**src/rtl/pixel_streamer.sv**
```systemverilog
// Frame pixel streamer: walks a synchronous RAM in raster order and emits each pixel
// through a fixed 2-stage pipeline, with optional idle cycles after every row.
module pixel_streamer #(
    parameter int IMG_W  = 640,
    parameter int IMG_H  = 480,
    parameter int PIX_W  = 12,
    parameter int HBLANK = 0,
    // held at 1 bit for a 1x1 frame so the address port never collapses to zero width
    parameter int ADDR_W = (IMG_W * IMG_H > 1) ? $clog2(IMG_W * IMG_H) : 1
) (
    input  logic              clk,
    input  logic              rst,
    input  logic              start,
    input  logic              pause,
    output logic              mem_rd_en,
    output logic [ADDR_W-1:0] mem_addr,
    input  logic [PIX_W-1:0]  mem_rd_data,
    output logic [PIX_W-1:0]  pixel_out,
    output logic              out_ready,
    output logic              frame_start,
    output logic              line_end,
    output logic              frame_done,
    output logic              busy
);

    localparam logic [1:0] IDLE   = 2'd0;
    localparam logic [1:0] STREAM = 2'd1;
    localparam logic [1:0] BLANK  = 2'd2;
    localparam logic [1:0] DRAIN  = 2'd3;

    localparam int COL_W = (IMG_W > 1) ? $clog2(IMG_W) : 1;
    localparam int ROW_W = (IMG_H > 1) ? $clog2(IMG_H) : 1;
    localparam int BL_W  = (HBLANK > 1) ? $clog2(HBLANK) : 1;

    localparam logic [COL_W-1:0]  COL_LAST  = COL_W'(IMG_W - 1);
    localparam logic [ROW_W-1:0]  ROW_LAST  = ROW_W'(IMG_H - 1);
    localparam logic [ADDR_W-1:0] ADDR_LAST = ADDR_W'(IMG_W * IMG_H - 1);
    localparam logic [BL_W-1:0]   BL_LAST   = BL_W'((HBLANK > 0) ? HBLANK - 1 : 0);

    logic [1:0]        state;
    logic [COL_W-1:0]  col;
    logic [ROW_W-1:0]  row;
    logic [ADDR_W-1:0] addr;
    logic [BL_W-1:0]   blank_cnt;

    logic v1, fs1, le1, fd1;

    assign mem_rd_en = (state == STREAM) && !pause;
    assign mem_addr  = addr;
    assign busy      = (state != IDLE);

    always_ff @(posedge clk or negedge rst) begin
        if (!rst) begin
            state     <= IDLE;
            col       <= '0;
            row       <= '0;
            addr      <= '0;
            blank_cnt <= '0;
        end else begin
            case (state)
                IDLE: begin
                    if (start) state <= STREAM;
                end
                STREAM: begin
                    if (!pause) begin
                        if (col == COL_LAST) begin
                            if (row == ROW_LAST) begin
                                // address stays on the last pixel until the drain completes
                                state <= DRAIN;
                            end else begin
                                col  <= '0;
                                row  <= row + 1'b1;
                                addr <= addr + 1'b1;
                                if (HBLANK > 0) begin
                                    state     <= BLANK;
                                    blank_cnt <= '0;
                                end
                            end
                        end else begin
                            col  <= col + 1'b1;
                            addr <= addr + 1'b1;
                        end
                    end
                end
                BLANK: begin
                    if (blank_cnt == BL_LAST) state <= STREAM;
                    else                      blank_cnt <= blank_cnt + 1'b1;
                end
                default: begin
                    if (out_ready && frame_done) begin
                        state <= IDLE;
                        col   <= '0;
                        row   <= '0;
                        addr  <= '0;
                    end
                end
            endcase
        end
    end

    // flags are computed from the read address, so gaps never shift them
    always_ff @(posedge clk or negedge rst) begin
        if (!rst) begin
            v1          <= 1'b0;
            fs1         <= 1'b0;
            le1         <= 1'b0;
            fd1         <= 1'b0;
            out_ready   <= 1'b0;
            frame_start <= 1'b0;
            line_end    <= 1'b0;
            frame_done  <= 1'b0;
            pixel_out   <= '0;
        end else begin
            v1          <= mem_rd_en;
            fs1         <= mem_rd_en && (addr == '0);
            le1         <= mem_rd_en && (col == COL_LAST);
            fd1         <= mem_rd_en && (addr == ADDR_LAST);
            out_ready   <= v1;
            frame_start <= fs1;
            line_end    <= le1;
            frame_done  <= fd1;
            if (v1) pixel_out <= mem_rd_data;
        end
    end

endmodule
```
**config.mk**
```make
export PLATFORM = ihp-sg13g2
export DESIGN_NAME = pixel_streamer
export DESIGN_NICKNAME = d
export VERILOG_FILES = /design/src/rtl/pixel_streamer.sv
export SDC_FILE = /design/constraint.sdc
export NUM_CORES = 1
export LEC_CHECK = 0
export BUFFER_PORTS_ARGS = -buffer_cell sg13g2_buf_4
export CORE_AREA = 18 18 123 126
export CTS_BUF_LIST = sg13g2_buf_2
export DETAILED_ROUTE_END_ITERATION = 8
export DIE_AREA = 0 0 141 144
export HOLD_SLACK_MARGIN = 0.06
export PLACE_DENSITY = 0.81
export SLEW_MARGIN = 20
export SYNTH_ARGS = -nofsm -noshare
export SYNTH_HDL_FRONTEND = slang
export SYNTH_SLANG_ARGS = --single-unit
```
**constraint.sdc**
```tcl
create_clock -name clk -period 2.71 [get_ports clk]
set_input_delay 0.6775 -clock clk [delete_from_list [all_inputs] [get_ports clk]]
set_output_delay 0.6775 -clock clk [all_outputs]
set_load 0.05 [all_outputs]
```
# Word-level counts from Yosys, hierarchy flattened
# Cells that the tools add are included.
dict set report totals {
  reg_bits 61
  output_inout_bits 37
}
dict set report op_classes {
  n_mux 23
  n_eq_ne 12
  addsub 4
  bitwise 1
  n_reduce_logical 15
}
# op count
set op_table {}
lappend op_table {{two-way mux 19 bit} 4}
lappend op_table {{two-way mux 10 bit} 4}
lappend op_table {{case mux 19 bit (2 select lines)} 1}
lappend op_table {{two-way mux 9 bit} 4}
lappend op_table {{case mux 10 bit (2 select lines)} 1}
lappend op_table {{adder 19 x 1 -> 19 bit (second input constant)} 1}
lappend op_table {{== test 19 bit (second input constant)} 1}
lappend op_table {{zero test 19 bit} 1}
lappend op_table {{case mux 9 bit (2 select lines)} 1}
lappend op_table {{two-way mux 2 bit} 6}
lappend op_table {{adder 10 x 1 -> 10 bit (second input constant)} 1}
lappend op_table {{== test 10 bit (second input constant)} 1}
lappend op_table {{adder 9 x 1 -> 9 bit (second input constant)} 1}
lappend op_table {{== test 9 bit (second input constant)} 1}
lappend op_table {{!= test 2 bit (second input constant)} 4}
lappend op_table {{case mux 2 bit (3 select lines)} 1}
lappend op_table {{AND reduction 6 bit} 1}
lappend op_table {{logical AND 1 bit} 5}
lappend op_table {{AND reduction 5 bit} 1}
lappend op_table {{!= test 2 x 1 -> 1 bit (second input constant)} 2}
lappend op_table {{AND reduction 4 bit} 1}
lappend op_table {{nonzero test 2 bit} 2}
lappend op_table {{nonzero test 4 bit} 1}
lappend op_table {{!= test 3 bit (second input constant)} 1}
lappend op_table {{8 further kinds} 8}

# Logic depth before layout (Yosys ltp)
# Gate-level depths: netlist of the first run.
dict set report logic_depth {
  ltp_word 5
  ltp_mapped 9
  depth_no_buf 5
}

# Worst setup path after synthesis of the first run
# OpenSTA, ideal clock, no wires.
dict set report synth_path {
  kind {input to output}
  start {input port pause}
  end {output port mem_rd_en}
  t_arrival_ns 1.032
  slack_ns 1.000
  required_ns 2.033
  stages 4
  cell_sequence {inv_2 -> nand2_2 -> buf_8 -> inv_1}
}
dict set report synth_via {
  elab_chain_len 2
}
# element line_no
set synth_rtl {}
lappend synth_rtl {{from (decl)} 14} ;# input logic pause,
lappend synth_rtl {{zero test 1 bit} --}
lappend synth_rtl {{logical AND 1 bit} 48} ;# assign mem_rd_en = (state == STREAM) && !pause;
lappend synth_rtl {{to (decl)} 15} ;# output logic mem_rd_en,
# Every way passes these cells.

# Worst setup path after layout of the first run
# Same ends and word-level chain as after synthesis.

==> results of run 1 <==
==> layer usage <==
metal,global-route usage [%],vias up,share of wire [%]
Metal5,0,-,0
Metal2,18.1,1073,55
Metal3,10.5,49,43
Metal4,0.0891,0,2.8
Metal1,-,1271,-
==> synthesized netlist by cell type <==
| cell | number | area share [%] |
|---|---|---|
| nand3b_1 | 1 | 0.24 |
| nand3_1 | 27 | 4.5 |
| and4_1 | 5 | 1.3 |
| nor3_1 | 5 | 0.84 |
| nand2b_1 | 3 | 0.50 |
| buf_4 | 2 | 0.54 |
| buf_2 | 3 | 0.50 |
| and3_2 | 1 | 0.24 |
| xor2_1 | 1 | 0.27 |
| a21o_1 | 10 | 2.4 |
| or3_1 | 13 | 3.1 |
| nor4_2 | 1 | 0.40 |
| buf_8 | 3 | 1.3 |
| inv_2 | 1 | 0.13 |
| nand4_1 | 11 | 2.2 |
| xnor2_1 | 7 | 1.9 |
| or2_1 | 1 | 0.17 |
| nor4_1 | 8 | 1.6 |
| inv_1 | 10 | 1.0 |
| nor2b_1 | 2 | 0.34 |
| a22oi_1 | 1 | 0.20 |
| nor2_1 | 18 | 2.4 |
| nor3_2 | 1 | 0.30 |
| and3_1 | 3 | 0.71 |
| o21ai_1 | 21 | 3.5 |
| dfrbpq_1 | 60 | 54 |
| a21oi_2 | 1 | 0.27 |
| mux2_1 | 13 | 4.4 |
| buf_1 | 8 | 1.1 |
| a21oi_1 | 27 | 4.5 |
| and2_1 | 9 | 1.5 |
| nor2b_2 | 1 | 0.24 |
| a221oi_1 | 3 | 0.81 |
| nand2_1 | 12 | 1.6 |
| nand2_2 | 1 | 0.20 |
| or4_1 | 1 | 0.27 |
==> sequential cells by signal, indices dropped and copies added, names as in the netlist <==
signal	cells
line_end	1
state	2
frame_start	1
row	9
fd1	1
v1	1
frame_done	1
col	10
out_ready	1
fs1	1
pixel_out	12
le1	1
mem_addr	19
==> logic make-up (layout without fill, tap and decap cells) <==
family                 count (synthesis)  after routing  share of synthesized area (%)
buffers and inverters                 27            109                           4.57
multiplexers                          13             13                           4.37
AO/OA/AOI/OAI                         63             63                           11.7
flip-flops                            60             60                           54.5
XOR/XNOR                               8              8                           2.15
AND/OR/NAND/NOR                      124            124                           22.8
==> metrics by stage <==
stage | setup WS [ps] | hold slack, ps | cells | total power [mW]
4_1_cts | 869 | 187 | 377 | 2.04
3_3_place_gp | 907 | 184 | 356 | 1.72
5_1_grt | 763 | 187 | 377 | 2.12
2_1_floorplan | 1000 | 184 | 295 | 1.58
3_5_place_dp | 871 | 186 | 356 | 1.73
6_report | 878 | 187 | 377 | 2.03
==> layout make-up <==
class                           count  area [sq um]
Fill cell                         592          4750
Clock inverter                      4          21.8
Timing Repair Buffer               77           936
Clock buffer                       17           154
Inverter                           11          61.7
Multi-Input combinational cell    208          2210
Sequential cell                    60          2940
==> layout by cell type, fill, tap and decap left out, types with 2 or more instances in the layout <==
cell	n
and2_1	9
and3_1	3
nor4_1	8
mux2_1	13
nor2b_1	2
buf_1	25
nand4_1	11
xnor2_1	7
nand2_1	12
o21ai_1	21
a221oi_1	3
nand2b_1	3
and4_1	5
dfrbpq_1	60
buf_2	17
a21oi_1	27
inv_1	14
nor3_1	5
nand3_1	27
buf_4	52
nor2_1	18
a21o_1	10
or3_1	13
==> power breakdown <==
group          internal, mW  switching [mW]  total, mW
registers              1.28          0.0688       1.35
clock network         0.126           0.198      0.324
logic                 0.144           0.211      0.355
total                  1.55           0.478       2.03
==> path summary, 6_finish.rpt <==
path                          start      endpoint  slack, ps  cells past startpoint
setup / recovery              pause     mem_rd_en        880                      5
hold / removal                  fs1   frame_start        190                      0
setup reg to reg           state[1]   mem_addr[8]       1050                      5
hold reg to reg                 fs1   frame_start        190                      0
max in group asynchronous       rst  pixel_out[7]       1500                      4
min in group asynchronous       rst        row[3]        570                      1
==> worst max-delay path: stages <==
cell	delay, ps
buf_4	70
inv_2	40
nand2_2	80
inv_1	120
buf_4	160
==> metrics.md, run 1 <==
| Metric | Value |
|---|---|
| Max Root-Sink Buffers | `2` |
| Synth-to-Final Area Change | `17.2%` |
| Power density over the cells | `321 mW/mm^2` |
| Syn nets | `311` |
| Core ar. | `0.0111 sq mm` |
| Syn Area/Cell | `18.3 sq um` |
| N_diodes | `0` |
| Initial DRC Count | `194` |
| Layout Nets | `391` |
| TritonCTS buffer count | `17` |
| Clock skew | `12.9 ps` |
| Worst VDD drop | `5.24 mV` |
| Starting Density | `48.7%` |
| Cell area after placement | `0.00615 sq mm` |
| Sequential area share after synthesis | `54.5%` |
| Yosys reg bits | `60` |
| Worst Hold Class | `reg2reg` |
| Status | `finished with violations` |
| DRT Pass-1 Iters | `4` |
| Metal3 wire len | `4.20 mm` |
| Critical Path AT | `1150 ps` |
| Post-route ant nets | `0` |
| Peak Freq | `0.546 GHz` |
| CTS root buffer | `buf_2` |
| CTS HTree Levels | `4` |
| Tot GR Track Use | `6.98%` |
| I/O pin count | `53` |
| Post-route cell area | `0.00633 sq mm` |
| Post-DR vias/cell | `6.35` |
| Yosys warnings | `1` |
| Max Cap Viol | `0` |
| Initial antenna violation count | `0` |
| WL final | `9.84 mm` |
| Clock latency on the worst-skew pair | `320 ps` |
| # Post-CTS Setup Buffers | `0` |
| Gpl congestion | `0.518` |
| Failing checks | `fanout limit` |
| RSZ-0062 raised after global routing | `false` |
| Fin crit share | `67.6%` |
| Endpoint class of the critical path | `primary output` |
| Die Width | `141 um` |
| Tap cells | `0` |
| Global-route wire length before repair | `15.9 mm` |
| Cts hold-fix bufs | `0` |
| Row cnt | `28` |
| Via count | `2,393` |
| Post-cts resize count | `0` |
| Final setup viols | `0` |
| Worst-path clk slew | `60 ps` |
| Wl on Metal2 | `5.37 mm` |
| Critical setup path kind | `in2out` |
| Die Ht | `144 um` |
| Die Area | `0.0203 sq mm` |
| Sink Count | `60` |
| Yosys cell types | `36` |
| Util after Layout | `57.1%` |
| Setup TNS | `0 ps` |
| Routed wl Metal4 | `277 um` |
| Port-buffer cells | `52` |
| Post-Syn Instances | `295` |
| Max-fanout violation count | `1` |
| Mapped Area | `0.00540 sq mm` |
| Grt total ovfl | `0` |
| Worst setup SP type | `primary input` |
| Tmin final | `1830 ps` |
| Tightest Pin Transition | `487 ps` |
| Share of cells above drive strength 1 | `20.2%` |
| Hold Vio Cnt, Final | `0` |
| Slew Limit Fails | `0` |
| Drc violations | `0` |
| Largest net degree at the start of global routing | `17` |
| CP required | `2030 ps` |
| CTS tree | `built` |
| Crit-path max FO | `6` |
| Vias in the first global route | `2,439` |
| HPWL after DPL | `7.60 mm` |
| Routed len/inst | `26.1 um` |
| Static Leak | `333 nW` |
| Normalized max-slew margin | `80.6%` |
Power figures use the tool's default switching activity.
==> run 2, diff against run 1 <==
ABC_AREA = 1   (was unset)
CORE_AREA = 18 18 120 123   (was 18 18 123 126)
DIE_AREA = 0 0 138 141   (was 0 0 141 144)
clock period = 1.7 ns   (was 2.71 ns; I/O delays follow)
==> run 2 against run 1 <==
  * Highest routed layer unchanged
  * The run still ends with fanout limit unresolved
  * Combinational power is 68% lower
  * Hold slack gained 12 ps
  * Via count fell by 5.1%
  * Count of clock-buffer cells in the layout stayed put
  * Non-clock buffer count is 7 lower
  * Synthesized area down 6.2%
  * Synthesized cell count grew 2.0%
  * Design area shrank 3.7%
==> metrics.md, run 2 <==
| Metric | Value |
|---|---|
| Total Power | `2.54 mW` |
| Metal3 wire len | `4.15 mm` |
| Worst setup SP type | `register` |
| Endpoint class of the critical path | `primary output` |
| Initial DRC Count | `132` |
| Wl on Metal2 | `4.79 mm` |
| Hold Vio Cnt, Final | `0` |
| Yosys reg bits | `60` |
| Tightest Pin Transition | `311 ps` |
| # Post-CTS Setup Buffers | `0` |
| WL final | `9.13 mm` |
| RSZ-0062 raised after global routing | `false` |
| Max Root-Sink Buffers | `2` |
| Mapped Area | `0.00506 sq mm` |
| Failing checks | `fanout limit` |
| Post-cts resize count | `0` |
| Top cell type's share of synthesized area | `58.1%` |
| Setup ws final | `171 ps` |
| Yosys cell types | `28` |
| Slew Limit Fails | `0` |
| Commonest non-fill, non-tap cell in the layout | `dfrbpq_1` |
| Syn Area/Cell | `16.8 sq um` |
| Tot GR Track Use | `6.92%` |
| Post-route ant nets | `0` |
| Global-route wire length before repair | `15.0 mm` |
| Fill count | `568` |
| Sink Count | `60` |
| Starting Density | `48.7%` |
| Sequential area share after synthesis | `58.1%` |
| N_diodes | `0` |
| Gpl congestion | `0.527` |
| Synth Flop Type | `dfrbpq_1` |
| Setup slack after placement | `203 ps` |
| Share of cells above drive strength 1 | `23.7%` |
| Worst-path clk slew | `50 ps` |
| Leading area contributor after synthesis | `dfrbpq_1` |
| Peak Freq | `0.654 GHz` |
| Most area-consuming cells after synthesis | `dfrbpq_1, nor2_1, nor3_1, inv_1, mux2_1` |
| Synth-to-Final Area Change | `20.3%` |
| Port-buffer cells | `52` |
| Final setup viols | `0` |
| CP required | `1270 ps` |
| Vias in the first global route | `2,414` |
| CP Cell Sequence | `inv_1 > nor2_2 > inv_1 > nor2_1 > buf_4` |
| Die Ht | `141 um` |
| CTS root buffer | `buf_2` |
| Largest net degree at the start of global routing | `17` |
| Commonest non-fill, non-tap cells in the layout | `dfrbpq_1, buf_4, inv_1, nor2_1, nor3_1` |
| Status | `finished with violations` |
| Worst VDD drop | `4.23 mV` |
| Post-route cell area | `0.00609 sq mm` |
| Most common cell in the netlist | `dfrbpq_1` |
| Routed wl Metal4 | `192 um` |
| Via count | `2,271` |
| Row cnt | `27` |
| Critical setup path kind | `reg2out` |
| Top cells by count, synth | `dfrbpq_1, nor2_1, inv_1` |
| Grt total ovfl | `0` |
| CP max stage cell | `dfrbpq_1` |
| Critical Path AT | `1100 ps` |
| Cell area after placement | `0.00591 sq mm` |
| Max Cap Viol | `0` |
| Cts hold-fix bufs | `0` |
| Core ar. | `0.0104 sq mm` |
| Drc violations | `0` |
| Critical path's largest stage delay | `200 ps` |
| Crit-path most repeated cell | `inv_1` |
| Clock latency on the worst-skew pair | `320 ps` |
| Worst Hold Class | `reg2reg` |
| Syn nets | `317` |
| Yosys warnings | `1` |
| HPWL after DPL | `7.24 mm` |
| Die Area | `0.0195 sq mm` |
| CTS HTree Levels | `4` |
| Static Leak | `300 nW` |
| Initial antenna violation count | `0` |
| Layout Nets | `402` |
| Fin crit share | `89.9%` |
| CTS tree | `built` |
| Die Width | `138 um` |
| Tmin final | `1530 ps` |
| Power density over the cells | `418 mW/mm^2` |
| Max-fanout violation count | `1` |
| Post-Syn Instances | `301` |
| DRT Pass-1 Iters | `4` |
| Clock skew | `9.32 ps` |
| TritonCTS buffer count | `17` |
| Normalized max-slew margin | `87.6%` |
| Tap cells | `0` |
| Routed len/inst | `23.5 um` |
| I/O pin count | `53` |
| Setup TNS | `0 ps` |
| Number of flip-flops in the largest register | `19` |
| Post-DR vias/cell | `5.85` |
| Crit-path max FO | `6` |
[run 2: kinds of logic after synthesis]
group                     share of synthesized area, %
DFF                                               58.1
buffers and inverters                             5.52
AOI/OAI and AO/OA                                 4.76
muxes                                             4.30
xor gates and xnor gates                         0.287
and+or+nand+nor                                   27.1
[run 2: power by group]
group          switching [mW]  total (mW)  internal [mW]
Clock                   0.321       0.522          0.200
Sequential             0.0102        1.91           1.90
Combinational          0.0666       0.115         0.0488
[run 2: final cells by class]
cell class / count / area (sq um) / share of cell area, %
clock buffers: 17 / 154 / 2.53
clock inverters: 4 / 21.8 / 0.358
inverters: 44 / 243 / 3.99
multi-input cells: 193 / 1840 / 30.3
flip-flops and latches: 60 / 2940 / 48.3
repair buffers: 70 / 887 / 14.6
[run 2: final timing paths]
path	slack [ps]	endpoint	start	cells after the start
max	170	mem_rd_en	state[0]	5
min	200	frame_start	fs1	0
max reg2reg	190	col[6]	row[0]	11
min reg2reg	200	frame_start	fs1	0
max in group asynchronous	890	mem_addr[4]	rst	3
min in group asynchronous	320	col[4]	rst	1
[run 2: metrics by stage]
step	utilization [%]	hold slack, ps	std cells
after floorplan	-	184	301
after global placement	56.9	184	367
after detailed placement	56.9	186	367
after CTS	58.6	200	388
after global routing	58.6	203	388
final	58.6	198	388
[run 2: critical path: cells and delay by family, from the launching register on]
family | cells | cell delay, ps
flip-flops | 1 | 200
buffers and inverters | 3 | 350
AND/OR/NAND/NOR | 2 | 220
[run 2: metal layers]
metal   vias up  GRT usage (%)  part of all wire, %
Metal3       51           10.9                   45
Metal5        -              0                    0
Metal4        0         0.0735                  2.1
Metal2     1020           17.6                   52
Metal1     1200              -                    -
==> run 3, diff against run 2 <==
ABC_AREA = 0   (was 1)
CORE_AREA = 18 18 123 126   (was 18 18 120 123)
DIE_AREA = 0 0 141 144   (was 0 0 138 141)
==> run 3 against run 2 <==
  * The run still ends with fanout limit unresolved
  * Clock power barely moved
  * Register-to-register slack barely moved
  * Sequential power rose by 13%
  * Die area rose by 4.3%
  * Critical endpoint unchanged
  * Highest routed layer unchanged
==> metrics.md, run 3 (synthesis results as in run 1) <==
| Metric | Value |
|---|---|
| Routed wl Metal4 | `279 um` |
| Core ar. | `0.0111 sq mm` |
| Normalized max-slew margin | `81.8%` |
| I/O pin count | `53` |
| Row cnt | `28` |
| Tmin final | `1530 ps` |
| Critical Path AT | `1110 ps` |
| Vias in the first global route | `2,544` |
| Hold Vio Cnt, Final | `0` |
| Slew Limit Fails | `0` |
| Drc violations | `0` |
| Fin crit share | `90.2%` |
| TritonCTS buffer count | `17` |
| Clock skew | `15.7 ps` |
| Max-fanout violation count | `1` |
| Endpoint class of the critical path | `primary output` |
| Via count | `2,463` |
| Total Power | `3.26 mW` |
| Top routing layer in use | `Metal4` |
| Sink Count | `60` |
| Critical setup path kind | `reg2out` |
| Die Width | `141 um` |
| Wl on Metal2 | `5.56 mm` |
| Starting Density | `48.7%` |
| Post-DR vias/cell | `6.45` |
| Final setup viols | `0` |
| Initial DRC Count | `156` |
| Layout Nets | `396` |
| Max Cap Viol | `0` |
| Worst reg2reg setup slack | `200 ps` |
| Gpl congestion | `0.520` |
| CP startpoint | `state[1]` |
| Global-route wire length before repair | `16.4 mm` |
| Routed len/inst | `26.4 um` |
| CTS tree | `built` |
| Commonest non-fill, non-tap cell in the layout | `dfrbpq_1` |
| Failing checks | `fanout limit` |
| WL final | `10.1 mm` |
| Static Leak | `329 nW` |
| HPWL after DPL | `7.71 mm` |
| Power density over the cells | `511 mW/mm^2` |
| N_diodes | `0` |
| Tap cells | `0` |
| Cts hold-fix bufs | `0` |
| Worst-path clk slew | `50 ps` |
| Crit-path max FO | `7` |
| Peak Freq | `0.652 GHz` |
| Share of cells above drive strength 1 | `20.7%` |
| Commonest non-fill, non-tap cells in the layout | `dfrbpq_1, buf_4, buf_1, nand3_1, a21oi_1` |
| Status | `finished with violations` |
| Min-delay src | `le1` |
| Port-buffer cells | `52` |
| Tightest Pin Transition | `457 ps` |
| Initial antenna violation count | `0` |
| Clock latency on the worst-skew pair | `330 ps` |
| Die Area | `0.0203 sq mm` |
| Worst VDD drop | `8.10 mV` |
| Post-route ant nets | `0` |
| Min-Delay Endpoint | `line_end` |
| CTS root buffer | `buf_2` |
| Hold path depth | `0` |
| Die Ht | `144 um` |
| CP required | `1270 ps` |
| DRT Pass-1 Iters | `4` |
| Setup TNS | `0 ps` |
| Number of flip-flops in the largest register | `19` |
| Reg2Reg Depth | `6` |
| Largest net degree at the start of global routing | `17` |
| Tot GR Track Use | `7.15%` |
| Worst setup SP type | `register` |
| RSZ-0062 raised after global routing | `false` |
| Metal3 wire len | `4.26 mm` |
| Launch point of the worst reg-to-reg path | `col[0]` |
| Synth-to-Final Area Change | `18.2%` |
| Max Root-Sink Buffers | `2` |
| # Post-CTS Setup Buffers | `0` |
| R2R Path End | `mem_addr[17]` |
| Worst Hold Class | `reg2reg` |
| Fill count | `597` |
| Grt total ovfl | `0` |
| CTS HTree Levels | `4` |
[run 3: cell types whose count changed in the layout (fill, tap and decap cells not counted), sizes merged, moves of 9 or more]
cell | before | now
or3 | 0 | 13
a21oi | 11 | 28
nand2 | 37 | 13
nor3 | 36 | 6
nand4 | 2 | 11
o21ai | 9 | 21
nand3 | 10 | 27
a21o | 1 | 10
inv | 48 | 15
nor2 | 48 | 18
buf | 87 | 99
[run 3: where the power goes]
part	switching [mW]	internal [mW]
clock network	0.320	0.200
logic	0.341	0.232
registers	0.118	2.05
[run 3: cell type report]
| cell class | count | area (sq um) | area share [%] |
|---|---|---|---|
| clock buffers | 17 | 154 | 2.42 |
| multi-input cells | 208 | 2210 | 34.7 |
| flip-flops and latches | 60 | 2940 | 46.1 |
| clock inverters | 4 | 21.8 | 0.341 |
| repair buffers | 82 | 991 | 15.5 |
| inverters | 11 | 63.5 | 0.995 |
[run 3: worst max-delay path by stage]
stage | slack, ps | end | depth (start not counted)
after floorplan | 310 | mem_addr[8] | 6
after global placement | 230 | mem_addr[8] | 6
after detailed placement | 190 | mem_addr[8] | 6
after CTS | 90 | mem_rd_en | 5
after global routing | 40 | mem_rd_en | 5
final | 170 | mem_rd_en | 5
[run 3: timing repair]
action / in CTS / in global routing
hold endpoints to repair: 0 / 0
gates resized for setup: 0 / 1
setup endpoints to repair: 0 / 1
[run 3: per-layer routing]
layer   vias to the layer above  GRT usage (%)
Metal3                       63           10.7
Metal4                        0          0.201
Metal1                     1279              -
Metal5                        -              0
Metal2                     1121           18.5
[run 3: critical path: stages (launching register included)]
cell	delay [ps]
dfrbpq_1	210
buf_1	130
nor2b_2	100
nand2_2	130
inv_2	80
buf_4	140
[run 3: metrics by stage]
stage          cells  utilization, %  setup WS [ps]  area [sq um]  hold WS, ps
2_1_floorplan    295               -            312          5400          184
3_3_place_gp     361            56.0            232          6200          185
3_5_place_dp     361            56.0            194          6200          185
4_1_cts          382            57.6           91.3          6380          197
5_1_grt          382            57.6           36.0          6380          200
6_report         382            57.6            167          6380          196
